$ cat src/rtl/serial_add_pkg.sv
// ---------------------------------------------------------------------------
// serial_add_pkg
// Shared definitions for the bit-serial adder controller:
//   - state_t       : FSM state encoding (IDLE, RUN, DONE)
//   - DEFAULT_WIDTH : default operand width used by serial_add_ctrl
// ---------------------------------------------------------------------------
package serial_add_pkg;

    localparam int DEFAULT_WIDTH = 8;

    typedef enum logic [1:0] {
        IDLE = 2'd0,
        RUN  = 2'd1,
        DONE = 2'd2
    } state_t;

endpackage : serial_add_pkg

$ cat src/rtl/ha_cell.sv
// ---------------------------------------------------------------------------
// ha_cell
// Combinational half adder. Two of these plus an OR make one full-adder
// bit slice.
// Ports:
//   x, y : input bits
//   s    : sum   (x ^ y)
//   c    : carry (x & y)
// ---------------------------------------------------------------------------
module ha_cell (
    input  logic x,
    input  logic y,
    output logic s,
    output logic c
);

    assign s = x ^ y;
    assign c = x & y;

endmodule : ha_cell

$ cat src/rtl/serial_add_ctrl.sv
// ---------------------------------------------------------------------------
// serial_add_ctrl
// Bit-serial adder: adds two WIDTH-bit operands one bit per clock, LSB first,
// using a single full-adder slice built from two half-adder cells.
// Ports:
//   CLK    : clock, rising edge
//   reset  : synchronous, active-high reset
//   start  : request an addition (only looked at in IDLE)
//   a, b   : operands, captured when start is accepted
//   busy   : high whenever the FSM is not in IDLE
//   done   : one-cycle pulse when result/cout are updated
//   result : (a + b) mod 2^WIDTH, held until the next completion or reset
//   cout   : carry out of bit WIDTH-1, held like result
// Timing: the accepting edge is followed by WIDTH RUN cycles and then one
// DONE cycle, so busy is high for WIDTH+1 cycles per addition.
// ---------------------------------------------------------------------------
module serial_add_ctrl
    import serial_add_pkg::*;
#(
    parameter int WIDTH = DEFAULT_WIDTH
) (
    input  logic             CLK,
    input  logic             reset,
    input  logic             start,
    input  logic [WIDTH-1:0] a,
    input  logic [WIDTH-1:0] b,
    output logic             busy,
    output logic             done,
    output logic [WIDTH-1:0] result,
    output logic             cout
);

    localparam int CW = $clog2(WIDTH);

    state_t           state, state_nxt;
    logic [WIDTH-1:0] a_sr, b_sr, r_sr;
    logic [WIDTH-1:0] r_shift;
    logic             c;
    logic [CW-1:0]    cnt;
    logic             last_bit;

    // Full-adder slice: sum = a^b^c, carry = majority(a, b, c)
    logic p, g0, g1, sum, c_next;

    ha_cell u_ha0 (
        .x (a_sr[0]),
        .y (b_sr[0]),
        .s (p),
        .c (g0)
    );

    ha_cell u_ha1 (
        .x (p),
        .y (c),
        .s (sum),
        .c (g1)
    );

    assign c_next   = g0 | g1;
    assign r_shift  = {sum, r_sr[WIDTH-1:1]};
    assign last_bit = (cnt == CW'(WIDTH - 1));

    // Next-state logic
    // NOTE: state_nxt gets a default before the case so no path leaves it
    // unassigned; otherwise a latch would be inferred.
    always_comb begin
        state_nxt = state;
        case (state)
            IDLE:    if (start) state_nxt = RUN;
            RUN:     if (last_bit) state_nxt = DONE;
            DONE:    state_nxt = IDLE;
            default: state_nxt = IDLE;
        endcase
    end

    // State, datapath and output registers. busy and done are registered
    // from state_nxt so every output comes straight from a flop.
    // NOTE: all sequential state uses non-blocking assignments so every
    // register samples pre-edge values regardless of statement order.
    always_ff @(posedge CLK) begin
        if (reset) begin
            state  <= IDLE;
            busy   <= 1'b0;
            done   <= 1'b0;
            result <= '0;
            cout   <= 1'b0;
            a_sr   <= '0;
            b_sr   <= '0;
            r_sr   <= '0;
            c      <= 1'b0;
            cnt    <= '0;
        end else begin
            state <= state_nxt;
            busy  <= (state_nxt != IDLE);
            done  <= (state_nxt == DONE);
            case (state)
                IDLE: begin
                    if (start) begin
                        a_sr <= a;
                        b_sr <= b;
                        c    <= 1'b0;
                        cnt  <= '0;
                    end
                end
                RUN: begin
                    a_sr <= a_sr >> 1;
                    b_sr <= b_sr >> 1;
                    r_sr <= r_shift;
                    c    <= c_next;
                    // Counter stops at WIDTH-1 instead of wrapping.
                    if (!last_bit) begin
                        cnt <= cnt + CW'(1);
                    end else begin
                        // Final bit: publish the completed sum and carry.
                        result <= r_shift;
                        cout   <= c_next;
                    end
                end
                default: ;
            endcase
        end
    end

endmodule : serial_add_ctrl

$ cat config.mk
export PLATFORM = ihp-sg13g2
export DESIGN_NAME = serial_add_ctrl
export DESIGN_NICKNAME = d
export VERILOG_FILES = /design/src/rtl/serial_add_pkg.sv /design/src/rtl/ha_cell.sv /design/src/rtl/serial_add_ctrl.sv
export SDC_FILE = /design/constraint.sdc
export NUM_CORES = 1
export LEC_CHECK = 0
export ABC_AREA = 1
export BUFFER_PORTS_ARGS = -buffer_cell sg13g2_buf_2
export CORE_MARGIN = 30
export CORE_UTILIZATION = 55
export DETAILED_ROUTE_END_ITERATION = 8
export PLACE_DENSITY = 0.8
export SETUP_SLACK_MARGIN = 0.2
export SLEW_MARGIN = 20
export SYNTH_ARGS = -nofsm -noshare
export SYNTH_HDL_FRONTEND = slang
export SYNTH_SLANG_ARGS = --single-unit
$ cat constraint.sdc
create_clock -name CLK -period 1.03 [get_ports CLK]
set_input_delay 0.2575 -clock CLK [delete_from_list [all_inputs] [get_ports CLK]]
set_output_delay 0.2575 -clock CLK [all_outputs]
set_load 0.02 [all_outputs]
$ cat ihp-sg13g2_excerpts/config.mk
# Excerpt of ihp-sg13g2/config.mk
# The design's config.mk overrides what is set with ?=.
export DONT_USE_CELLS += \
sg13g2_lgcp_1 \
sg13g2_sighold \
sg13g2_slgcp_1 \
sg13g2_dfrbp_2
export MIN_ROUTING_LAYER    ?= Metal2
export MAX_ROUTING_LAYER    ?= Metal5
$ cat ihp-sg13g2_excerpts/tech.lef
# Excerpt of ihp-sg13g2/lef/sg13g2_tech.lef
LAYER Metal2
  TYPE ROUTING ;
  DIRECTION VERTICAL ;
  PITCH 0.48 ;
  WIDTH 0.20 ;
END Metal2
LAYER Metal3
  TYPE ROUTING ;
  DIRECTION HORIZONTAL ;
  PITCH 0.42 ;
  WIDTH 0.20 ;
END Metal3
LAYER Metal4
  TYPE ROUTING ;
  DIRECTION VERTICAL ;
  PITCH 0.48 ;
  WIDTH 0.20 ;
END Metal4
LAYER Metal5
  TYPE ROUTING ;
  DIRECTION HORIZONTAL ;
  PITCH 0.42 ;
  WIDTH 0.20 ;
END Metal5
# Excerpt of ihp-sg13g2/lef/sg13g2_stdcell.lef
SITE CoreSite
  CLASS CORE ;
  SIZE 0.48 BY 3.78 ;
END CoreSite
$ cat ihp-sg13g2_excerpts/setRC.tcl
# Excerpt of ihp-sg13g2/setRC.tcl
# kohm/um and pF/um, for estimates until the routed wires are extracted.
set_layer_rc -layer Metal2 -resistance 2.53519E-03 -capacitance 1.69121E-04
set_layer_rc -layer Metal3 -resistance 1.54329E-03 -capacitance 1.82832E-04
set_layer_rc -layer Metal4 -resistance 6.31424E-04 -capacitance 1.66454E-04
set_layer_rc -layer Metal5 -resistance 6.84051E-04 -capacitance 8.57431E-05
set_wire_rc -signal -resistance 2.07259E-03 -capacitance 1.73072E-04
set_wire_rc -clock -resistance 2.48603E-03 -capacitance 1.44812E-04
$ cat ihp-sg13g2_excerpts/cells.lib
/* An excerpt, not the whole library; the values are those that the flow read. It holds, for a
   selection of cell families, the type with the most instances after synthesis (run 1). It also
   covers part of the worst setup path after layout (run 1). Delay tables are given for some arcs of
   that path, cut to the rows and columns near its slews and loads. The other tables are samples,
   cut to their first index points. Other cells, attributes and tables are omitted. */
/* ihp-sg13g2/lib/sg13g2_stdcell_typ_1p20V_25C.lib */
library (sg13g2_stdcell_typ_1p20V_25C) {
  delay_model : table_lookup;
  capacitive_load_unit (1,pf);
  leakage_power_unit : "1pW";
  time_unit : "1ns";
  voltage_unit : "1V";
  input_threshold_pct_fall : 50;
  input_threshold_pct_rise : 50;
  nom_temperature : 25;
  nom_voltage : 1.2;
  output_threshold_pct_fall : 50;
  output_threshold_pct_rise : 50;
  slew_lower_threshold_pct_fall : 20;
  slew_lower_threshold_pct_rise : 20;
  slew_upper_threshold_pct_fall : 80;
  slew_upper_threshold_pct_rise : 80;
  operating_conditions (sg13g2_stdcell_typ_1p20V_25C) {
    process : 1;
    temperature : 25;
    voltage : 1.2;
  }
  power_lut_template (POWER_7x7ds1) {
    variable_1 : input_transition_time;
    variable_2 : total_output_net_capacitance;
  }
  lu_table_template (TIMING_DELAY_7x7ds1) {
    variable_1 : input_net_transition;
    variable_2 : total_output_net_capacitance;
  }
  power_lut_template (passive_POWER_7x1ds1) {
    variable_1 : input_transition_time;
  }
  cell (sg13g2_a21oi_1) {
    area : 9.072;
    cell_leakage_power : 114.477;
    pin (Y) {
      direction : "output";
      function : "!((A1*A2)+B1)";
    }
    pin (A1) {
      direction : "input";
      capacitance : 0.00301392;
    }
    pin (A2) {
      direction : "input";
      capacitance : 0.00304949;
    }
    pin (B1) {
      direction : "input";
      capacitance : 0.00287829;
    }
  }
  cell (sg13g2_buf_1) {
    area : 7.2576;
    pin (X) {
      direction : "output";
      function : "A";
      timing () {
        related_pin : "A";
        timing_sense : positive_unate;
        timing_type : combinational;
        cell_rise (TIMING_DELAY_7x7ds1) {
          index_1 ("0.0966, 0.174");
          index_2 ("0.001, 0.0234, 0.039");
          values ( \
            "0.0829743, 0.149228, 0.192875", \
            "0.103788, 0.170779, 0.214343" \
          );
        }
      }
    }
    pin (A) {
      direction : "input";
      capacitance : 0.00226339;
    }
  }
  cell (sg13g2_buf_2) {
    area : 9.072;
    pin (X) {
      direction : "output";
      function : "A";
      timing () {
        related_pin : "A";
        timing_sense : positive_unate;
        timing_type : combinational;
        cell_fall (TIMING_DELAY_7x7ds1) {
          index_1 ("0.0186, 0.0966");
          index_2 ("0.001, 0.0468");
          values ( \
            "0.0610477, 0.122568", \
            "0.0973287, 0.160149" \
          );
        }
      }
    }
    pin (A) {
      direction : "input";
      capacitance : 0.00261926;
    }
  }
  cell (sg13g2_dfrbpq_1) {
    area : 48.9888;
    cell_leakage_power : 510.516;
    pin (Q) {
      direction : "output";
      function : "IQ";
    }
    pin (CLK) {
      direction : "input";
      capacitance : 0.00276968;
      internal_power () {
        rise_power (passive_POWER_7x1ds1) {
          index_1 ("0.0186, 0.0966");
          values ( \
            "0.0110468, 0.0106605" \
          );
        }
      }
    }
    pin (D) {
      direction : "input";
      capacitance : 0.00141962;
    }
    pin (RESET_B) {
      direction : "input";
      capacitance : 0.00508666;
    }
    ff (IQ,IQN) {
      clear : "RESET_B'";
      clocked_on : "CLK";
      next_state : "D";
    }
  }
  cell (sg13g2_dfrbpq_2) {
    area : 50.8032;
    pin (Q) {
      direction : "output";
      function : "IQ";
      timing () {
        related_pin : "CLK";
        timing_sense : non_unate;
        timing_type : rising_edge;
        cell_rise (TIMING_DELAY_7x7ds1) {
          index_1 ("0.0186, 0.0966, 0.174");
          index_2 ("0.001, 0.0468, 0.078");
          values ( \
            "0.167479, 0.239245, 0.282804", \
            "0.205028, 0.276785, 0.320311", \
            "0.230715, 0.302456, 0.345941" \
          );
        }
      }
    }
    pin (CLK) {
      direction : "input";
      capacitance : 0.00277906;
    }
    pin (D) {
      direction : "input";
      capacitance : 0.00142328;
    }
    pin (RESET_B) {
      direction : "input";
      capacitance : 0.00513072;
    }
    ff (IQ,IQN) {
      clear : "RESET_B'";
      clocked_on : "CLK";
      next_state : "D";
    }
  }
  cell (sg13g2_nand2_1) {
    area : 7.2576;
    cell_leakage_power : 81.2456;
    pin (Y) {
      direction : "output";
      function : "!(A*B)";
    }
    pin (A) {
      direction : "input";
      capacitance : 0.00288593;
    }
    pin (B) {
      direction : "input";
      capacitance : 0.00297812;
    }
  }
  cell (sg13g2_nor2_1) {
    area : 7.2576;
    pin (Y) {
      direction : "output";
      function : "!(A+B)";
      timing () {
        related_pin : "B";
        timing_sense : negative_unate;
        timing_type : combinational;
        cell_fall (TIMING_DELAY_7x7ds1) {
          index_1 ("0.0186, 0.0966");
          index_2 ("0.001, 0.0234, 0.039");
          values ( \
            "0.0219387, 0.0737406, 0.108211", \
            "0.0431965, 0.119781, 0.157191" \
          );
        }
      }
    }
    pin (A) {
      direction : "input";
      capacitance : 0.00304068;
    }
    pin (B) {
      direction : "input";
      capacitance : 0.00291906;
    }
  }
  cell (sg13g2_nor3_2) {
    area : 16.3296;
    pin (Y) {
      direction : "output";
      function : "!(A+B+C)";
      timing () {
        related_pin : "A";
        timing_sense : negative_unate;
        timing_type : combinational;
        cell_rise (TIMING_DELAY_7x7ds1) {
          index_1 ("0.0186, 0.0966");
          index_2 ("0.001, 0.0468, 0.078");
          values ( \
            "0.0698204, 0.274513, 0.411829", \
            "0.0948904, 0.301871, 0.439684" \
          );
        }
      }
    }
    pin (A) {
      direction : "input";
      capacitance : 0.00575969;
    }
    pin (B) {
      direction : "input";
      capacitance : 0.0057518;
    }
    pin (C) {
      direction : "input";
      capacitance : 0.00557185;
    }
  }
  cell (sg13g2_o21ai_1) {
    area : 9.072;
    cell_leakage_power : 126.64;
    pin (Y) {
      direction : "output";
      function : "!((A1+A2)*B1)";
      timing () {
        related_pin : "A1";
        timing_sense : negative_unate;
        timing_type : combinational;
        cell_fall (TIMING_DELAY_7x7ds1) {
          index_1 ("0.0186, 0.0966");
          index_2 ("0.001, 0.0234");
          values ( \
            "0.0463427, 0.141384", \
            "0.0732122, 0.176555" \
          );
        }
      }
      internal_power () {
        related_pin : "B1";
        rise_power (POWER_7x7ds1) {
          index_1 ("0.0186, 0.0966, 0.174");
          index_2 ("0.001, 0.0234");
          values ( \
            "0.00172614, 0.00224959", \
            "0.00156982, 0.00200902", \
            "0.00172095, 0.00186158" \
          );
        }
      }
    }
    pin (A1) {
      direction : "input";
      capacitance : 0.00337155;
    }
    pin (A2) {
      direction : "input";
      capacitance : 0.0033406;
    }
    pin (B1) {
      direction : "input";
      capacitance : 0.00320963;
    }
  }
}
=== The excerpt's cells in the synthesized netlist (run 1) ===
{| class="wikitable"
|+ Cells by type
! library cell !! count !! area of all instances (sq um)
|-
| dfrbpq_1 || 39 || 1910.6
|-
| o21ai_1 || 35 || 317.5
|-
| nand2_1 || 27 || 196.0
|-
| a21oi_1 || 25 || 226.8
|-
| nor2_1 || 16 || 116.1
|-
| buf_1 || 8 || 58.1
|-
| buf_2 || 2 || 18.1
|-
| types not in the excerpt (10) || 50 || 413.7
|-
| all cells || 202 || 3256.8
|}

=== Worst setup path after layout (run 1), arc by arc ===
Extracted parasitics: loads include the wires, and delays are computed at the effective capacitance, not at the whole load.

* Path kind: register to register
* Clock arrival at the launching flip-flop: 0.2192 ns

{| class="wikitable"
|+ Arc by arc
! library cell !! arc !! edge in and out !! input wire delay (ns) !! input slew (ns) !! load capacitance (pF) !! cell delay (ns)
|-
| dfrbpq_2 || CLK -> Q || rise -> rise || 0.0000 || 0.0426 || 0.0197 || 0.2082
|-
| o21ai_1 || A1 -> Y || rise -> fall || 0.0003 || 0.0523 || 0.0118 || 0.1055
|-
| buf_2 || A -> X || fall -> fall || 0.0001 || 0.0870 || 0.0142 || 0.1108
|-
| buf_2 || A -> X || fall -> fall || 0.0002 || 0.0355 || 0.0110 || 0.0824
|-
| nor3_2 || A -> Y || fall -> rise || 0.0001 || 0.0297 || 0.0137 || 0.1299
|-
| buf_1 || A -> X || rise -> rise || 0.0003 || 0.1188 || 0.0035 || 0.0962
|-
| nor2_1 || B -> Y || rise -> fall || 0.0000 || 0.0279 || 0.0029 || 0.0292
|}

* Arrival time: 0.9824 ns
* Required time: 1.1370 ns
* Path slack: 0.1545 ns

==> summary.md, run 1 <==
| Metric | Value |
|---|---|
| Clock-pin slew of the registers on the worst-case setup and hold paths | `40 ps` |
| Inserted tap cell count | `0` |
| Final weighted congestion in routability-driven placement | `approximately 0.51` |
| Share of layout cells above drive strength 1 | `0.223` |
| Final Hold Vio Count | `0` |
| XOR/XNOR share of the synthesized area | `0.00891` |
| Cell repeated most along the worst path | `buf_2` |
| Data arrival, critical path | `980 ps` |
| Cells traversed along the worst timing path | `o21ai_1, buf_2, buf_2, nor3_2, buf_1, nor2_1` |
| Total length of routed wires | `6320 µm` |
| Total track usage | `0.0460` |
| Clock buffers created by TritonCTS | `9` |
| Metal3 usage | `0.0700` |
| Worst setup skew after layout | `4.13 ps` |
| Crit start category | `flop` |
| Routed len/inst | `20.4 µm` |
| Ratio of total power to cell area | `733 nW/µm²` |
| Required @ worst endpoint | `about 1100 ps` |
| First-pass GRT wire length | `~10000 µm` |
| Syn avg cell area | `16.1 µm²` |
| Class of the tightest hold or removal check | `in2reg` |
| Leakage dissipation | `114 nW` |
| Worst path top cell family by delay | `buffers and inverters` |
| Part of the Yosys area used for sequential elements | `0.587` |
| Post-synthesis cell count | `202` |
| Worst hold path endpoint | `cout` |
| Die ar. | `18,800 µm²` |
| Vias in the first global route | `between 1,500 and 2,000` |
| Number of max-fanout violations in the final report | `0` |
| Number of violations of the max-capacitance limit | `0` |
| Tightest slew margin relative to the limit | `0.935` |
| Global-route Metal2 utilization | `0.115` |
| CTS tree | `done` |
| Number of distinct library cells after synthesis | `17` |
| Iter 0 DRT Violations | `54` |
| Startpoint of the worst hold path | `reset` |
| Multiplexer fraction of the synthesized cell area | `0` |
| Main combinational cell family by area after synthesis | `simple AND/OR/NAND/NOR gates` |
| Total power after layout | `3.16 mW` |
| Half-perimeter wire length of the detailed placement result | `4700 µm` |
| Yosys warns | `1` |
| R2r endpoint | `cnt[0]` |
| CP max-delay cell | `dfrbpq_2` |
| RSZ-0062 raised after global routing | `true` |
| Depth of the critical timing path with buffers and inverters included | `6` |
| Result of the run | `complete, no violations` |
| Net count of the finished layout | `324` |
| Buffers plus inverters on the worst setup path | `3` |
| Total routed wire length on the Metal2 layer | `3370 µm` |
| Total core area | `roughly 5800 µm²` |
| Reg2Reg Depth | `6` |
| Flip-flop and latch count after synthesis | `39` |
| Synthesized area | `3260 µm²` |
| Routed via count | `roughly 1,600` |
| Initial Util | `0.564` |
| IO buf count | `29` |
| DRC viols | `0` |
| TritonRoute pass-1 iters | `4` |
| Detail-routed via count per cell | `5.08` |
| Horiz. Die Dim | `137 µm` |
| Hold path cells | `2` |
| Maximum number of pins on one net before global-route repair | `9` |
| Number of clock sinks | `39` |
| Final-report setup violation count | `0` |
| Leading cell type in the layout, fill and taps excluded | `tiehi` |
| Startpoint of the most critical setup path | `state[0]` |
| Area Overhead vs Synth | `32.5%` |
| Highest-utilization routing layer at the global route stage | `Metal2` |
| Most used cells in the layout excluding fill and tap cells | `tiehi, dfrbpq_1, o21ai_1, buf_2` |
| Period utilization | `0.850` |
| Number of nets still failing antenna checks after routing | `0` |
| Antenna violations before repair | `0` |
| Max clock buf depth | `2` |
| # diodes | `0` |
| Peak Freq | `approximately 1.1 GHz` |
| Count of pins on the block boundary | `30` |
| GRT overflow | `0` |
| H-tree levels | `3` |
| CP Class | `reg2reg` |
| Sum of Metal4 wire segment lengths after detailed routing | `approximately 340 µm` |
| Critical Path End Type | `flop` |
| Pin slew with the least headroom to its limit | `164 ps` |
| CTS Root Buffer Type | `buf_4` |
| # fillers | `263` |
| Metal4 Usage GRT | `0.00473` |
| Reg-to-reg slack, setup | `150 ps` |
| Simple-gate share of the synthesized area | `0.179` |
| Post-synthesis compound-gate area fraction | `0.167` |
| Number of slew-limit violations in the final report | `0` |
| Placement row count | `20` |
| Worst r2r src | `state[0]` |
| Die boundary height | `137 µm` |
| Crit path max fanout | `3` |
| VDD IR max | `0.0159 V` |
| Summed negative setup slack over all endpoints | `0 ps` |
| Clock Latency Late Sink | `between 200 and 250 ps` |
| Routed wl Metal3 | `2610 µm` |
| CP peak stage delay | `210 ps` |
| Clock period minus final worst setup slack | `875 ps` |
-- metrics by stage --
step            util  hold slack, ps  setup slack, ps  cells  cell area (µm²)
2_1_floorplan      -             267              205    240             3530
3_3_place_gp   0.679             277             65.3    281             3920
3_5_place_dp   0.679             289             20.4    281             3920
4_1_cts        0.733             164              192    305             4230
5_1_grt        0.748             163             91.3    310             4310
6_report       0.748             168              155    310             4310
-- flip-flops by register name, summed over array words and instances (netlist names) --
name,cells
b_sr,8
busy,1
a_sr,8
c,1
cnt,3
done,1
state,1
result,8
cout,1
r_sr,7
-- logic make-up (layout without fill, tap and decap cells) --
group | after synthesis | count (layout)
XOR/XNOR | 2 | 2
buffers and inverters | 28 | 98
other | 1 | 39
AO/OA/AOI/OAI | 60 | 60
AND/OR/NAND/NOR | 72 | 72
flip-flops | 39 | 39
-- cells in the mapped netlist --
master     n  area, µm²
inv_4      1       10.9
dfrbpq_1  39       1910
o21ai_1   35        318
a21oi_1   25        227
nand2_1   27        196
nor2b_1    1       9.07
nand2_2    4       43.5
xnor2_1    2       29.0
nand3_1    9       81.6
tiehi      1       7.26
nand2b_1   8       72.6
buf_2      2       18.1
nor2_1    16        116
buf_1      8       58.1
nor3_1     7       63.5
inv_1     15       81.6
inv_2      2       14.5
-- area by class of cell --
type | count | area (µm²) | share of cell area
clock buffer | 15 | 174 | 0.0404
tie | 39 | 283 | 0.0656
inverter | 18 | 116 | 0.0269
clock inverter | 1 | 5.44 | 0.00126
timing repair buffer | 64 | 631 | 0.146
multi-input combinational | 134 | 1190 | 0.276
sequential | 39 | 1910 | 0.444
-- report_power, final --
part	internal, mW	switching, mW
Clock	0.388	0.352
Combinational	0.112	0.144
Sequential	2.13	0.0302
-- worst max-delay path by stage --
stage	to
floorplan	a_sr[0]
global placement	a_sr[2]
detailed placement	a_sr[6]
CTS	a_sr[6]
global route	cnt[0]
finish	cnt[0]
-- per-layer routing --
metal | up-vias | share of wire
Metal1 | 869 | -
Metal2 | 666 | 0.53
Metal3 | 41 | 0.41
Metal4 | 0 | 0.053
Metal5 | - | 0
-- timing repair --
| action | in CTS | in global routing |
|---|---|---|
| setup endpoints to repair | 30 | 35 |
| pin swaps | 7 | 6 |
| resized for setup | 16 | 10 |
| setup buffers | 8 | 5 |
| hold buffers | 0 | 0 |
Power figures use the tool's default switching activity.
==> run 2: changes to the inputs <==
CORE_UTILIZATION = 50   (was 55)
PLACE_DENSITY = 0.77   (was 0.8)
clock period = 0.8 ns   (was 1.03 ns; I/O delays follow)
==> run 2 against run 1 <==
  * The run now ends with negative setup slack unresolved
  * Global-route usage decreased by 0.28 points
  * Total power increased by 28%
  * Register-to-register slack got worse by 190 ps
  * Via count decreased by 0.44%
  * Cell count increased by 4.8%
  * Routed wire length decreased by 1.2%
  * Critical path depth decreased by 2
  * Flip-flop and latch count unchanged
  * Core utilization decreased by 2.3 points
  * Worst setup slack got worse by 190 ps
  * Non-clock buffer count increased by 16
  * Clock-buffer cell count decreased by 1
==> summary.md, run 2 (synthesis gave the netlist of run 1 again) <==
| Metric | Value |
|---|---|
| Result of the run | `complete, but fails checks` |
| Failing checks | `negative setup slack` |
| Total power after layout | `between 4 and 5 mW` |
| Number of slew-limit violations in the final report | `0` |
| Number of nets still failing antenna checks after routing | `0` |
| Post-route insts no fill | `325` |
| TritonRoute pass-1 iters | `4` |
| Number of max-fanout violations in the final report | `0` |
| VDD IR max | `about 0.012 V` |
| Inserted tap cell count | `0` |
| Class of the tightest hold or removal check | `in2reg` |
| Final weighted congestion in routability-driven placement | `a little under 0.5` |
| CTS Root Buffer Type | `buf_4` |
| Placement row count | `21` |
| Hold Buf Count CTS | `0` |
| Clock buffers created by TritonCTS | `9` |
| Crit path max fanout | `8` |
| Total track usage | `0.0433` |
| RSZ-0062 raised after global routing | `true` |
| H-tree levels | `3` |
| Final Hold Vio Count | `0` |
| Worst setup skew after layout | `~7.6 ps` |
| Count of pins on the block boundary | `30` |
| Setup ws final | `-33.2 ps` |
| Final-report setup violation count | `16` |
| Share of layout cells above drive strength 1 | `0.298` |
| Area Overhead vs Synth | `41.6%` |
| Maximum number of pins on one net before global-route repair | `9` |
| Half-perimeter wire length of the detailed placement result | `between 4000 and 5000 µm` |
| Pin slew with the least headroom to its limit | `211 ps` |
| Die ar. | `a little under 20,000 µm²` |
| Area used by multi-input combinational logic | `1260 µm²` |
| Die boundary height | `141 µm` |
| Tightest slew margin relative to the limit | `0.916` |
| Cell Count Post-Placement | `291` |
| Vias in the first global route | `1,629` |
| Largest registers | `a_sr x8, b_sr x8, result x8` |
| Number of violations of the max-capacitance limit | `0` |
| Routed via count | `around 1,600` |
| Total core area | `6360 µm²` |
| Ratio of total power to cell area | `878 nW/µm²` |
| Detail-routed via count per cell | `slightly below 5` |
| Critical Path End Type | `flop` |
| GRT overflow | `0` |
| # fillers | `309` |
| Clock Latency Late Sink | `230 ps` |
| CTS tree | `done` |
| IO buf count | `29` |
| Most used cells in the layout excluding fill and tap cells | `buf_1, tiehi, o21ai_1` |
| # diodes | `0` |
| Setup WS pre-CTS | `-78.9 ps` |
| Required @ worst endpoint | `900 ps` |
| Area taken by flip-flops and latches | `1940 µm²` |
| Iter 0 DRT Violations | `63` |
| Crit start category | `flop` |
| Clock-pin slew of the registers on the worst-case setup and hold paths | `40 ps` |
| Leading cell type in the layout, fill and taps excluded | `buf_1` |
| Max clock buf depth | `2` |
| Antenna violations before repair | `0` |
| Leakage dissipation | `137 nW` |
| Initial Util | `0.512` |
| Data arrival, critical path | `between 900 and 1000 ps` |
| Peak Freq | `approximately 1.2 GHz` |
| Worst Hold Margin | `159 ps` |
| Routed len/inst | `approximately 19 µm` |
| Number of clock sinks | `39` |
| CP Class | `reg2reg` |
| Period utilization | `1.04` |
| Net count of the finished layout | `340` |
| Clock period minus final worst setup slack | `833 ps` |
| Total length of routed wires | `6240 µm` |
| Horiz. Die Dim | `141 µm` |
| Summed negative setup slack over all endpoints | `-229 ps` |
| DRC viols | `0` |
| First-pass GRT wire length | `9560 µm` |
## run 2: cell types whose count changed in the layout (fill, tap and decap cells not counted), sizes merged
cell and delta:
buf +15
## run 2: final cells by class
cell class,instances,area share
inverter,18,0.0256
timing repair buffer,80,0.182
multi-input combinational,134,0.274
tie,39,0.0614
sequential,39,0.420
clock buffer,14,0.0362
clock inverter,1,0.00118
## run 2: per-stage QoR
| stage | area [µm²] | utilization |
|---|---|---|
| 4_1_cts | 4530 | 0.712 |
| 5_1_grt | 4610 | 0.725 |
| 6_report | 4610 | 0.725 |
| 2_1_floorplan | 3590 | - |
| 3_3_place_gp | 4010 | 0.631 |
| 3_5_place_dp | 4010 | 0.631 |
## run 2: routing by layer
| metal | GRT usage | routed length (µm) | up-vias |
|---|---|---|---|
| Metal4 | 0 | 90 | 0 |
| Metal1 | - | - | 897 |
| Metal3 | 0.0636 | 2460 | 14 |
| Metal5 | 0 | 0 | - |
| Metal2 | 0.115 | 3700 | 658 |
## run 2: path summary, 6_finish.rpt
| path | cells past startpoint | start | end | slack (ps) |
|---|---|---|---|---|
| worst max-delay path | 4 | state[0] | a_sr[5] | -30 |
| worst min register to register | 2 | r_sr[1] | r_sr[1] | 300 |
| worst max register to register | 4 | state[0] | a_sr[5] | -30 |
| worst min-delay path | 3 | a[7] | a_sr[7] | 160 |
## run 2: power by group
part           total (mW)  internal [mW]  switching [mW]
clock network       0.935          0.486           0.449
registers            2.79           2.75          0.0392
logic               0.322          0.136           0.186
## run 2: what timing repair did
item	in CTS	in global routing
pin swaps	6	6
gates cloned	0	0
setup endpoints to repair	50	50
resized for setup	35	14
setup buffers	15	4
## run 2: critical path, stage by stage (launching register included)
cell	delay, ps
dfrbpq_2	210
o21ai_1	170
buf_4	190
nand2_2	70
a21oi_2	70
==> run 3: changes to the inputs <==
CORE_UTILIZATION = 45   (was 50)
PLACE_DENSITY = 0.7   (was 0.77)
==> run 3 against run 2 <==
  * The flow still finishes with violations (negative setup slack)
  * Hold slack got worse by 13 ps
  * Flip-flop and latch count unchanged
  * Critical path depth increased by 1
  * Cell count increased by 0.92%
  * Register-to-register slack about the same
  * Die area increased by 6.3%
  * Clock-buffer cell count unchanged
  * Global-route usage increased by 0.16 points
  * Sequential share of layout area decreased by 1.9 points
  * First-iteration DRC count increased by 62%
  * Critical path type unchanged
  * Critical endpoint is now b_sr[0]
  * Largest power group unchanged
  * Highest routed layer is now Metal5
==> summary.md, run 3 (synthesis gave the netlist of run 1 again) <==
| Metric | Value |
|---|---|
| Antenna violations before repair | `0` |
| Period utilization | `1.04` |
| Total power after layout | `4.13 mW` |
| Placed Instance Area | `between 4000 and 5000 µm²` |
| Cell Count Post-Placement | `300` |
| Crit path max fanout | `7` |
| Max clock buf depth | `2` |
| Routed wl Metal3 | `2690 µm` |
| Final Hold Vio Count | `0` |
| CTS tree | `done` |
| CP Class | `reg2reg` |
| Worst r2r src | `state[0]` |
| DRC viols | `0` |
| Reg-to-reg slack, setup | `-30 ps` |
| Data arrival, critical path | `940 ps` |
| Total track usage | `0.0449` |
| H-tree levels | `3` |
| Failing checks | `negative setup slack` |
| Final weighted congestion in routability-driven placement | `between 0.5 and 0.6` |
| Post-route insts no fill | `328` |
| First-pass GRT wire length | `about 10,000 µm` |
| Total length of routed wires | `between 6000 and 7000 µm` |
| VDD IR max | `about 0.01 V` |
| Inserted tap cell count | `0` |
| IO buf count | `29` |
| Result of the run | `complete, but fails checks` |
| Clock Latency Late Sink | `230 ps` |
| Number of slew-limit violations in the final report | `0` |
| Hold path cells | `3` |
| Total core area | `7030 µm²` |
| Share of layout cells above drive strength 1 | `0.338` |
| GRT overflow | `0` |
| Ratio of total power to cell area | `856 nW/µm²` |
| Finished layout cell area | `4820 µm²` |
| Pin slew with the least headroom to its limit | `roughly 170 ps` |
| Clock period minus final worst setup slack | `832 ps` |
| Crit start category | `flop` |
| Peak Freq | `1.20 GHz` |
| Number of max-fanout violations in the final report | `0` |
| Startpoint of the worst hold path | `b[7]` |
| Worst Hold Margin | `146 ps` |
| Number of violations of the max-capacitance limit | `0` |
| Detail-routed via count per cell | `about 5` |
| Total routed wire length on the Metal2 layer | `3990 µm` |
| RSZ-0062 raised after global routing | `true` |
| Required @ worst endpoint | `910 ps` |
| Vias in the first global route | `1,679` |
| Area Overhead vs Synth | `48.1%` |
| Leading cell type in the layout, fill and taps excluded | `tiehi` |
| Reg2Reg Depth | `5` |
| Sum of Metal4 wire segment lengths after detailed routing | `between 150 and 200 µm` |
| Worst hold path endpoint | `b_sr[7]` |
| Routed len/inst | `about 21 µm` |
| Final-report setup violation count | `8` |
| Placement row count | `22` |
| Worst setup skew after layout | `7.03 ps` |
| Most used cells in the layout excluding fill and tap cells | `tiehi, o21ai_1, buf_1` |
| R2r endpoint | `b_sr[0]` |
| Setup ws final | `-32.2 ps` |
| # diodes | `0` |
| Class of the tightest hold or removal check | `in2reg` |
| Horiz. Die Dim | `145 µm` |
| Number of clock sinks | `39` |
| Net count of the finished layout | `343` |
| Critical Path End Type | `flop` |
| Core utilization of the finished layout | `0.686` |
| Tightest slew margin relative to the limit | `0.931` |
| Die boundary height | `roughly 150 µm` |
| # fillers | `365` |
| Number of nets still failing antenna checks after routing | `0` |
| Leakage dissipation | `168 nW` |
| Iter 0 DRT Violations | `a little over 100` |
| CTS Root Buffer Type | `buf_4` |
| TritonRoute pass-1 iters | `5` |
| Maximum number of pins on one net before global-route repair | `9` |
| Initial Util | `0.464` |
| Clock buffers created by TritonCTS | `9` |
| Clock-pin slew of the registers on the worst-case setup and hold paths | `roughly 50 ps` |
| Largest registers | `a_sr x8, b_sr x8, result x8` |
| Half-perimeter wire length of the detailed placement result | `5140 µm` |
| Die ar. | `between 20,000 and 25,000 µm²` |
| Routed via count | `around 1,600` |
| Count of pins on the block boundary | `30` |
run 3: cell types whose count changed in the layout (fill, tap and decap cells not counted), sizes merged:
cell / before / now
buf: 94 / 97
run 3: area by class of cell:
class	instances	area, µm²	share of cell area
multi-input combinational	134	1280	0.266
clock buffer	14	167	0.0346
sequential	39	1930	0.401
timing repair buffer	83	1040	0.215
tie	39	283	0.0587
clock inverter	1	5.44	0.00113
inverter	18	114	0.0237
run 3: layer usage:
layer	global-route usage	share of wire	up-vias
Metal1	-	-	910
Metal5	0	0.0019	-
Metal2	0.121	0.58	695
Metal4	0.000632	0.028	3
Metal3	0.0644	0.39	37
run 3: through the flow:
step           setup slack, ps  setup TNS, ps
6_report                 -32.2          -76.6
5_1_grt                  -65.9          -1190
4_1_cts                  -3.83          -8.89
3_5_place_dp             -71.0          -1010
3_3_place_gp             -47.9           -664
2_1_floorplan            -24.6          -98.5
run 3: worst max-delay path by stage:
stage | startpoint | end | depth (start not counted)
after floorplan | done | result[1] | 7
after global placement | start | b_sr[0] | 6
after detailed placement | start | b_sr[0] | 6
after CTS | done | a_sr[6] | 8
after global routing | done | cnt[1] | 7
final | state[0] | b_sr[0] | 5
run 3: power by group:
part	internal [mW]	total, mW	switching [mW]
Sequential	2.75	2.80	0.0424
Clock	0.486	0.953	0.467
Combinational	0.183	0.382	0.199
run 3: timing repair:
item | 4_1_cts | 5_1_grt
setup buffers | 9 | 4
pin swaps | 10 | 10
hold endpoints to repair | 0 | 0
setup endpoints to repair | 50 | 50
gates resized for setup | 40 | 18
hold buffers | 0 | 0
gates cloned | 0 | 0
run 3: critical path, stage by stage (launching register included):
cell and delay [ps]:
dfrbpq_2 210, o21ai_1 130, inv_2 90, buf_4 110
o21ai_1 120, a21oi_1 60
